**src/rtl/hosted_npu_irq_ctrl_pkg.sv**
```systemverilog
// hosted_npu_irq_ctrl_pkg
// Shared definitions for the hosted NPU interrupt/reset controller:
//   - register word addresses
//   - per-channel interrupt mode encoding
//   - CLAIM word layout and the lowest-index priority encoder behind it
package hosted_npu_irq_ctrl_pkg;

  localparam int unsigned IRQ_PENDING  = 0;
  localparam int unsigned IRQ_ENABLE   = 1;
  localparam int unsigned IRQ_MODE     = 2;
  localparam int unsigned IRQ_RST_CTRL = 3;
  localparam int unsigned IRQ_CLAIM    = 4;

  typedef enum logic {
    IRQ_LEVEL = 1'b0,
    IRQ_EDGE  = 1'b1
  } irq_mode_e;

  localparam int unsigned CLAIM_VALID_BIT = 31;
  localparam int unsigned CLAIM_ID_LSB    = 0;
  localparam int unsigned CLAIM_ID_W      = 5;

  typedef struct packed {
    logic                  valid;
    logic [CLAIM_ID_W-1:0] id;
  } claim_t;

  // Scans from the top down so the last hit written is the lowest index.
  function automatic claim_t find_lowest(input logic [31:0] vec);
    claim_t c;
    c.valid = 1'b0;
    c.id    = '0;
    for (int i = 31; i >= 0; i--) begin
      if (vec[i]) begin
        c.valid = 1'b1;
        c.id    = CLAIM_ID_W'(i);
      end
    end
    return c;
  endfunction

  function automatic logic [31:0] claim_word(input claim_t c);
    logic [31:0] w;
    w = '0;
    w[CLAIM_VALID_BIT]                 = c.valid;
    w[CLAIM_ID_LSB +: CLAIM_ID_W]      = c.id;
    return w;
  endfunction

endpackage

```
**src/rtl/hosted_npu_irq_ctrl_rst_pulse.sv**
```systemverilog
// hosted_npu_rst_pulse
// One NPU soft-reset sequencer: a down-counter loaded with RST_CYCLES on
// srst or on an accepted start, held at 0 when idle.
//   clk       in  system clock
//   srst      in  synchronous active-high reset (restarts the pulse)
//   start     in  request a new pulse; ignored while busy
//   busy      out pulse in progress
//   npu_rst_n out active-low reset to the NPU, low exactly while busy
module hosted_npu_rst_pulse #(
  parameter int RST_CYCLES = 16
) (
  input  logic clk,
  input  logic srst,
  input  logic start,
  output logic busy,
  output logic npu_rst_n
);

  localparam int CNT_W = $clog2(RST_CYCLES + 1);

  logic [CNT_W-1:0] cnt_q;

  // A start while the counter is non-zero is dropped, so a pulse is never extended.
  always_ff @(posedge clk) begin
    if (srst) begin
      cnt_q <= CNT_W'(RST_CYCLES);
    end else if (cnt_q != '0) begin
      cnt_q <= cnt_q - CNT_W'(1);
    end else if (start) begin
      cnt_q <= CNT_W'(RST_CYCLES);
    end
  end

  assign busy      = (cnt_q != '0);
  assign npu_rst_n = ~busy;

endmodule

```
**src/rtl/hosted_npu_irq_ctrl.sv**
```systemverilog
// hosted_npu_irq_ctrl
// Collects N_CH NPU interrupt lines into one registered host interrupt and
// sequences per-NPU soft-reset pulses, all driven through a small register port.
//   clk, srst           clock, synchronous active-high reset
//   irq_in[N_CH]        NPU interrupt lines (synchronous to clk)
//   npu_rst_n[N_CH]     per-NPU active-low reset
//   irq_core            |(pending & enable), registered
//   reg_valid/write/addr/wdata   register request (always accepted)
//   reg_ready           constant 1
//   reg_rvalid/rdata    read response, one cycle after the request
module hosted_npu_irq_ctrl
  import hosted_npu_irq_ctrl_pkg::*;
#(
  parameter int N_CH       = 4,
  parameter int RST_CYCLES = 16,
  parameter int ADDR_W     = 3
) (
  input  logic              clk,
  input  logic              srst,
  input  logic [N_CH-1:0]   irq_in,
  output logic [N_CH-1:0]   npu_rst_n,
  output logic              irq_core,
  input  logic              reg_valid,
  input  logic              reg_write,
  input  logic [ADDR_W-1:0] reg_addr,
  input  logic [31:0]       reg_wdata,
  output logic              reg_ready,
  output logic              reg_rvalid,
  output logic [31:0]       reg_rdata
);

  logic [N_CH-1:0] pending_q, enable_q, mode_q, hist_q;
  logic [N_CH-1:0] busy, rst_start, force_clr, w1c, claim_clr;
  logic [N_CH-1:0] pending_d, hist_d;
  logic            wr_en, rd_en;
  logic            sel_pending, sel_enable, sel_mode, sel_rst, sel_claim;
  claim_t          claim;
  logic [31:0]     rd_data;
  logic            unused_wdata;

  assign wr_en       = reg_valid & reg_write;
  assign rd_en       = reg_valid & ~reg_write;
  assign sel_pending = (reg_addr == ADDR_W'(IRQ_PENDING));
  assign sel_enable  = (reg_addr == ADDR_W'(IRQ_ENABLE));
  assign sel_mode    = (reg_addr == ADDR_W'(IRQ_MODE));
  assign sel_rst     = (reg_addr == ADDR_W'(IRQ_RST_CTRL));
  assign sel_claim   = (reg_addr == ADDR_W'(IRQ_CLAIM));

  assign reg_ready    = 1'b1;
  assign unused_wdata = ^reg_wdata;

  assign claim     = find_lowest(32'(pending_q & enable_q));
  assign w1c       = (wr_en && sel_pending) ? reg_wdata[N_CH-1:0] : '0;
  assign rst_start = (wr_en && sel_rst) ? reg_wdata[N_CH-1:0] : '0;
  // Including the start cycle keeps pending at 0 for every cycle npu_rst_n is low.
  assign force_clr = busy | rst_start;

  for (genvar g = 0; g < N_CH; g++) begin : g_rst
    hosted_npu_rst_pulse #(
      .RST_CYCLES(RST_CYCLES)
    ) u_rst_pulse (
      .clk      (clk),
      .srst     (srst),
      .start    (rst_start[g]),
      .busy     (busy[g]),
      .npu_rst_n(npu_rst_n[g])
    );
  end

  always_comb begin
    claim_clr = '0;
    if (rd_en && sel_claim && claim.valid) begin
      claim_clr = N_CH'(1) << claim.id;
    end
  end

  // Edge history is held at 1 during a reset pulse so an already-high line
  // does not register as a fresh edge on release. In edge mode a new edge
  // beats a simultaneous W1C/claim clear.
  always_comb begin
    pending_d = '0;
    hist_d    = '1;
    for (int i = 0; i < N_CH; i++) begin
      if (!force_clr[i]) begin
        hist_d[i] = irq_in[i];
        if (irq_mode_e'(mode_q[i]) == IRQ_EDGE) begin
          pending_d[i] = (irq_in[i] & ~hist_q[i]) |
                         (pending_q[i] & ~(w1c[i] | claim_clr[i]));
        end else begin
          pending_d[i] = irq_in[i];
        end
      end
    end
  end

  always_comb begin
    rd_data = '0;
    if (sel_pending)      rd_data = 32'(pending_q);
    else if (sel_enable)  rd_data = 32'(enable_q);
    else if (sel_mode)    rd_data = 32'(mode_q);
    else if (sel_rst)     rd_data = 32'(busy);
    else if (sel_claim)   rd_data = claim_word(claim);
  end

  always_ff @(posedge clk) begin
    if (srst) begin
      pending_q  <= '0;
      enable_q   <= '0;
      mode_q     <= '0;
      hist_q     <= '1;
      irq_core   <= 1'b0;
      reg_rvalid <= 1'b0;
      reg_rdata  <= '0;
    end else begin
      pending_q <= pending_d;
      hist_q    <= hist_d;
      if (wr_en && sel_enable) enable_q <= reg_wdata[N_CH-1:0];
      if (wr_en && sel_mode)   mode_q   <= reg_wdata[N_CH-1:0];
      irq_core   <= |(pending_q & enable_q);
      reg_rvalid <= rd_en;
      reg_rdata  <= rd_en ? rd_data : '0;
    end
  end

endmodule

```
**config.mk**
```make
export PLATFORM = ihp-sg13g2
export DESIGN_NAME = hosted_npu_irq_ctrl
export DESIGN_NICKNAME = d
export VERILOG_FILES = /design/src/rtl/hosted_npu_irq_ctrl_pkg.sv /design/src/rtl/hosted_npu_irq_ctrl_rst_pulse.sv /design/src/rtl/hosted_npu_irq_ctrl.sv
export SDC_FILE = /design/constraint.sdc
export NUM_CORES = 1
export LEC_CHECK = 0
export ABC_CLOCK_PERIOD_IN_PS = 2250
export BUFFER_PORTS_ARGS = -buffer_cell sg13g2_buf_2
export CAP_MARGIN = 40
export CORE_UTILIZATION = 51
export CTS_CLUSTER_SIZE = 7
export DETAILED_ROUTE_END_ITERATION = 10
export PLACE_DENSITY = 0.8
export SETUP_SLACK_MARGIN = 0.15
export SLEW_MARGIN = 20
export SYNTH_ARGS = -nofsm -noshare
export SYNTH_HDL_FRONTEND = slang
export SYNTH_HIERARCHICAL = 1
export SYNTH_SLANG_ARGS = --single-unit
export TNS_END_PERCENT = 50
```
**constraint.sdc**
```tcl
create_clock -name clk -period 2.25 [get_ports clk]
set_input_delay 0.225 -clock clk [delete_from_list [all_inputs] [get_ports clk]]
set_output_delay 0.225 -clock clk [all_outputs]
set_load 0.02 [all_outputs]
```
==> reports/results.txt, run 1 <==
Post-synth top cells: 43 x dfrbpq_1, 29 x buf_1, 24 x a21oi_1
CP cell instances: or3_1, nor2b_2, buf_2
DR DRC count: 0
Remaining Overflow, GRT: 0
fillers: 426
I/O pin count: 82
final setup fails: 0
cell family with most CP delay: simple AND/OR/NAND/NOR gates
Final Max Slew Viols: 0
Critical Path Fanout Max: 6
Metal4 WL: 216 µm
first-pass GRT wire length: 10800 µm
crit start category: register
top-area cell type share of the netlist area: 0.492
P per Cell Area: 428 nW/µm²
Max clock buf depth: 2
GR Util All Layers: 0.0614
Vias: 1810
Hold Vio Cnt, Final: 0
Area Overhead vs Synth: 15.2%
Nets: 376
htree depth: 3
number of max-cap violations: 0
Metal2 wire length: 3760 µm
RePlAce Congestion: 0.504
cts repair resizes: 0
Max Fclk: 0.918 GHz
Root Driver: buf_4
Worst Setup End Kind: primary output
initial antenna violation count: 0
CP Depth: 3
Initial Util: 0.541
vias in the first global route: 1787
Die X: 127 µm
period utilisation layout: 0.484
RSZ-0062 raised after global routing: no
Metal3 Use GR: 0.0954
clock-pin slew on the worst setup and hold paths: 0.04 ns
port bufs: 25
flops & latches, synth: 43
Synth area leader: dfrbpq_1
top post-synthesis cells by area: dfrbpq_1 49%, a21oi_1 5.1%, buf_1 4.9%, nand2_1 3.7%, mux4_1 3.6%
# Post-CTS Setup Buffers: 0
chip height: 127 µm
Syn Inst Count: 256
die footprint: 16000 µm²
CP max stage cell: dfrbpq_1
Min-Delay Path Class: input port to register
DRT Pass-1 Iters: 4
WL final: 7100 µm
Primary FF master, synth: dfrbpq_1
# rows: 23
routed length per placed instance: 21.1 µm
setup TNS: 0 ns
synthesized area per cell: 16.7 µm²
post-synthesis sequential area ratio: 0.492
TAP cells: 0
total chip power: 2110 µW
Worst IR Drop VDD: 2.77 mV
Antenna Nets Post-Route: 0
share of layout cells above drive strength 1: 0.158
Metal2 Use GR: 0.157
top-count cell post-synth: dfrbpq_1
Post-Syn Area: 4290 µm²
relative slew slack: 0.894
HPWL after detailed placement: 5560 µm
reg2reg path depth: 6
hold-fix buffer count after cts: 0
core box area: 7930 µm²
Metal4 usage: 0.000890
largest net degree at the start of global routing: 9
total CTS buffers: 9
Clock Sinks: 43
Worst Hold Depth: 2
1st-iter DRT viols: 63
crit path kind: register to primary output
Leakage: 0.204 µW
CTS tree: done
Critical Path RT: 2.03 ns
most used routing layer: Metal2
Distinct cells, synth: 31
# diodes: 0
crit path DAT: 0.86 ns
Layout Skew: 0.00625 ns
status: completed
worst-skew pair later-pin latency: 0.23 ns
yosys warns: 7
Metal3 wire length: 3130 µm
worst path bufs/invs: 1
max-fanout violation count: 0
min cycle time layout: 1.09 ns
CP peak stage delay: 0.24 ns
Least-Margin Pin Slew: 0.265 ns
vias per cell: 5.39
-- layout by cell type, fill, tap and decap left out --
cell      synthesis  layout
a21oi_1          24      24
a21oi_2           4       4
a221oi_1          3       3
a22oi_1           3       3
and2_1            6       6
and3_1            2       2
and4_1            1       1
buf_1            29       7
buf_2             0      25
buf_4             0       9
dfrbpq_1         43      43
inv_1            13      18
mux2_1            4       4
mux4_1            4       4
nand2_1          22      22
nand2b_1         12      12
nand3_1           6       6
nand4_1           1       1
nor2_1           10      10
nor2b_1           9       9
nor2b_2           4       4
nor3_1           15      15
nor3_2            2       2
nor4_1            4       4
nor4_2            5       5
o21ai_1           4       4
or2_1             3       3
or3_1             7       7
or4_2             4       4
tiehi             5      44
tielo             1      27
xor2_1            4       4
-- flip-flops by register name, indices dropped and copies added, names as in the netlist --
register	cells
hist_q	4
g_rst.u_rst_pulse/cnt_q	20
enable_q	4
reg_rvalid	1
reg_rdata	5
pending_q	4
mode_q	4
irq_core	1
-- final timing paths --
path                                                   start                                    endpoint  slack (ns)
setup / recovery  g_rst[0].u_rst_pulse/cnt_q[1]$_SDFFE_PP0P_                                npu_rst_n[0]        1.16
hold / removal                                          srst  g_rst[0].u_rst_pulse/cnt_q[2]$_SDFFE_PP0P_        0.16
setup reg to reg  g_rst[1].u_rst_pulse/cnt_q[1]$_SDFFE_PP0P_                     reg_rdata[1]$_SDFF_PP0_        1.23
hold reg to reg   g_rst[3].u_rst_pulse/cnt_q[0]$_SDFFE_PP0P_  g_rst[3].u_rst_pulse/cnt_q[0]$_SDFFE_PP0P_        0.35
-- per-layer routing --
metal | share of wire | vias up
Metal5 | 0 | -
Metal4 | 0.030 | 0
Metal3 | 0.44 | 27
Metal2 | 0.53 | 801
Metal1 | - | 982
-- power by group --
part,internal [µW],total [µW],switching (µW)
Combinational,224,429,205
Sequential,1230,1360,128
Clock,154,329,175
-- worst register-to-register path, delay by kind of cell, from the launching register on --
family / cells / stage delay [ns]
simple gates: 3 / 0.34
mux: 1 / 0.22
buf+inv: 1 / 0.07
compound gates: 1 / 0.05
flops: 1 / 0.23
-- stage by stage --
| stage | hold WS (ns) | setup WS (ns) | instance area, µm² | util | instances |
|---|---|---|---|---|---|
| CTS | 0.147 | 1.14 | 4940 | 0.622 | 336 |
| global placement | 0.324 | 1.04 | 4780 | 0.603 | 322 |
| floorplan | 0.275 | 1.29 | 4760 | - | 321 |
| finish | 0.155 | 1.16 | 4940 | 0.622 | 336 |
| global route | 0.145 | 1.07 | 4940 | 0.622 | 336 |
| detailed placement | 0.341 | 1.02 | 4780 | 0.603 | 322 |
-- cell type report --
| class | instances | area (µm²) | share of cell area |
|---|---|---|---|
| sequential | 43 | 2110 | 0.427 |
| multi-input combinational | 163 | 1810 | 0.366 |
| inverter | 13 | 70.8 | 0.0143 |
| timing repair buffer | 32 | 278 | 0.0562 |
| clock inverter | 5 | 27.2 | 0.00551 |
| clock buffer | 9 | 131 | 0.0265 |
| tie | 71 | 515 | 0.104 |
-- cell families (layout without fill, tap and decap cells) --
logic type / after synthesis / after routing / synth area share
AND/OR/NAND/NOR: 113 / 113 / 0.265
buffers and inverters: 44 / 59 / 0.0766
flip-flops: 43 / 43 / 0.492
AO/OA/AOI/OAI: 38 / 38 / 0.0906
multiplexers: 8 / 8 / 0.0525
other: 6 / 71 / 0.0102
XOR/XNOR: 4 / 4 / 0.0135
Note: power is estimated with default switching activity, not from simulation.
==> run 2: changes to the inputs <==
--- a/config.mk
+++ b/config.mk
@@ -5,7 +5,8 @@
 export SDC_FILE = /design/constraint.sdc
 export NUM_CORES = 1
 export LEC_CHECK = 0
-export ABC_CLOCK_PERIOD_IN_PS = 2250
+export ABC_AREA = 1
+export ABC_CLOCK_PERIOD_IN_PS = 1090
 export BUFFER_PORTS_ARGS = -buffer_cell sg13g2_buf_2
 export CAP_MARGIN = 40
 export CORE_UTILIZATION = 51
==> constraint.sdc (replaced) <==
create_clock -name clk -period 1.09 [get_ports clk]
set_input_delay 0.109 -clock clk [delete_from_list [all_inputs] [get_ports clk]]
set_output_delay 0.109 -clock clk [all_outputs]
set_load 0.02 [all_outputs]
==> run 2 against run 1 <==
Core utilization is 6.0 points higher. Critical endpoint is now npu_rst_n[2]. Combinational power grew to 3.3 times the previous value. Worst hold slack worse by 0.098 ns. Clock power is 110% higher. Sequential share of layout area is 3.6 points lower. Clock-buffer cell count stayed put. Largest power group unchanged.
==> reports/results.txt, run 2 <==
flops & latches, synth: 43
R2R setup slack: 0.12 ns
reg2reg path depth: 9
RR Startpoint: g_rst[2].u_rst_pulse/cnt_q[2]$_SDFFE_PP0P_
total CTS buffers: 9
Final WS setup: 0.102 ns
Post-synth top cells: 54 x nand2_1, 44 x inv_1, 43 x dfrbpq_1
Max clock buf depth: 2
Least-Margin Pin Slew: 0.251 ns
clock-pin slew on the worst setup and hold paths: 0.04 ns
Post-Syn Area: 4320 µm²
die footprint: 16100 µm²
Remaining Overflow, GRT: 0
Register Area: 2130 µm²
Metal4 WL: 375 µm
hold slack: 0.0570 ns
Max Fclk: 1.01 GHz
routed length per placed instance: 19.4 µm
RSZ-0062 raised after global routing: yes
Worst Setup End Kind: primary output
synthesized area per cell: 13.9 µm²
top-count cell post-synth: nand2_1
crit start category: register
Leakage: 0.189 µW
fillers: 380
vias in the first global route: 2105
min cycle time layout: 0.988 ns
Hold Vio Cnt, Final: 0
RePlAce Congestion: 0.515
Worst Hold Depth: 2
Nets: 467
Final Max Slew Viols: 0
WL final: 8300 µm
GR Util All Layers: 0.0722
first-pass GRT wire length: 12700 µm
Largest regs: g_rst.u_rst_pulse/cnt_q: 20 flops, reg_rdata: 5 flops
relative slew slack: 0.900
HP Start: irq_in[3]
multi-input logic area: 1700 µm²
R2R Path End: g_rst[2].u_rst_pulse/cnt_q[4]$_SDFFE_PP1P_
Biggest register: g_rst.u_rst_pulse/cnt_q
# rows: 23
Syn Inst Count: 310
crit path kind: register to primary output
yosys warns: 7
number of max-cap violations: 0
Critical Path Fanout Max: 3
P per Cell Area: 876 nW/µm²
worst-skew pair later-pin latency: 0.23 ns
Worst IR Drop VDD: 6.48 mV
max-fanout violation count: 0
# diodes: 0
Layout Skew: 0.00441 ns
share of layout cells above drive strength 1: 0.218
status: completed
HPWL after detailed placement: 5870 µm
vias per cell: 4.91
setup TNS: 0 ns
post-synthesis sequential area ratio: 0.488
largest net degree at the start of global routing: 9
CTS tree: done
commonest cells after routing, fill and taps aside: 51 x nand2_1, 45 x inv_1, 44 x tiehi, 36 x buf_1, 32 x dfrbpq_1
I/O pin count: 82
chip height: 127 µm
TAP cells: 0
final setup fails: 0
period utilisation layout: 0.906
top post-synthesis cells by area: dfrbpq_1 49%, nand2_1 9.1%, inv_1 5.5%, buf_1 4.9%, a21oi_1 4.8%
htree depth: 3
Vias: 2095
Root Driver: buf_4
DP Worst Slack: 0.121 ns
number of flip-flops in the largest register: 20
port bufs: 25
Initial Util: 0.542
Distinct cells, synth: 26
Die X: 127 µm
core box area: 7970 µm²
Min-Delay Path Class: input port to register
1st-iter DRT viols: 125
Synth area leader: dfrbpq_1
top-area cell type share of the netlist area: 0.488
DR DRC count: 0
initial antenna violation count: 0
hold endpoint: hist_q[3]$_SDFF_PP1_
Area Overhead vs Synth: 26.1%
Clock Sinks: 43
commonest non-fill, non-tap cell in the layout: nand2_1
Critical Path RT: 0.98 ns
Primary FF master, synth: dfrbpq_1
Metal3 wire length: 3400 µm
total chip power: 4770 µW
Antenna Nets Post-Route: 0
crit path DAT: 0.88 ns
DRT Pass-1 Iters: 4
Metal2 wire length: 4530 µm
==> run 2: cell count changes after synthesis, moves of 6 or more <==
cell	delta
and2_1	-6
inv_1	+31
nand2_1	+32
nand2_2	+11
nand2b_1	-7
nor2_1	+17
nor2b_1	-8
nor3_1	-12
o21ai_1	+9
or3_1	-7
==> run 2: layer usage <==
layer,global-route usage,vias up,share of wire
Metal2,0.191,901,0.55
Metal4,0.00383,0,0.045
Metal1,-,1130,-
Metal3,0.105,64,0.41
Metal5,0,-,0
==> run 2: kinds of logic after synthesis <==
kind of cell,share of synthesized area
compound gates,0.0945
xor+xnor,0.0269
buf+inv,0.116
flops,0.488
other cells,0.0101
simple gates,0.264
==> run 2: per-stage QoR <==
step / util / area (µm²) / instances
2_1_floorplan: - / 4790 / 375
3_3_place_gp: 0.609 / 4860 / 378
3_5_place_dp: 0.609 / 4860 / 378
4_1_cts: 0.654 / 5210 / 412
5_1_grt: 0.683 / 5440 / 427
6_report: 0.683 / 5440 / 427
==> run 2: worst max path at each step <==
stage / start / endpoint / depth (start not counted)
final: g_rst[2].u_rst_pulse/cnt_q[2]$_SDFFE_PP0P_ / npu_rst_n[2] / 6
after global routing: g_rst[1].u_rst_pulse/cnt_q[0]$_SDFFE_PP0P_ / npu_rst_n[1] / 6
after CTS: g_rst[2].u_rst_pulse/cnt_q[1]$_SDFFE_PP0P_ / npu_rst_n[2] / 6
after detailed placement: reg_addr[2] / pending_q[3]$_SDFF_PP0_ / 7
after global placement: reg_addr[2] / pending_q[3]$_SDFF_PP0_ / 7
after floorplan: g_rst[3].u_rst_pulse/cnt_q[1]$_SDFFE_PP0P_ / hist_q[3]$_SDFF_PP1_ / 7
==> run 2: final cells by class <==
cell class,count,share of cell area
inverters,50,0.0547
multi-input cells,182,0.313
repair buffers,67,0.118
clock buffers,9,0.0240
clock inverters,5,0.00500
tie cells,71,0.0947
flip-flops and latches,43,0.391
==> run 2: where the power goes <==
| part | internal (µW) | switching [µW] |
|---|---|---|
| clock network | 317 | 359 |
| logic | 655 | 746 |
| registers | 2550 | 138 |
| total | 3520 | 1240 |
==> run 2: what timing repair did <==
| item | CTS | global route |
|---|---|---|
| hold buffers | 0 | 0 |
| pin swaps | 6 | 13 |
| setup endpoints to repair | 4 | 26 |
| cloned | 0 | 0 |
| gates resized for setup | 15 | 21 |
| setup buffers | 20 | 15 |
==> run 2: worst max-delay path, cell delays in order, from the launching register on <==
cell and delay [ns]:
dfrbpq_2 0.20, nor3_2 0.13, nand2_2 0.09, inv_2 0.05
nand2_2 0.06, inv_2 0.04, buf_8 0.07
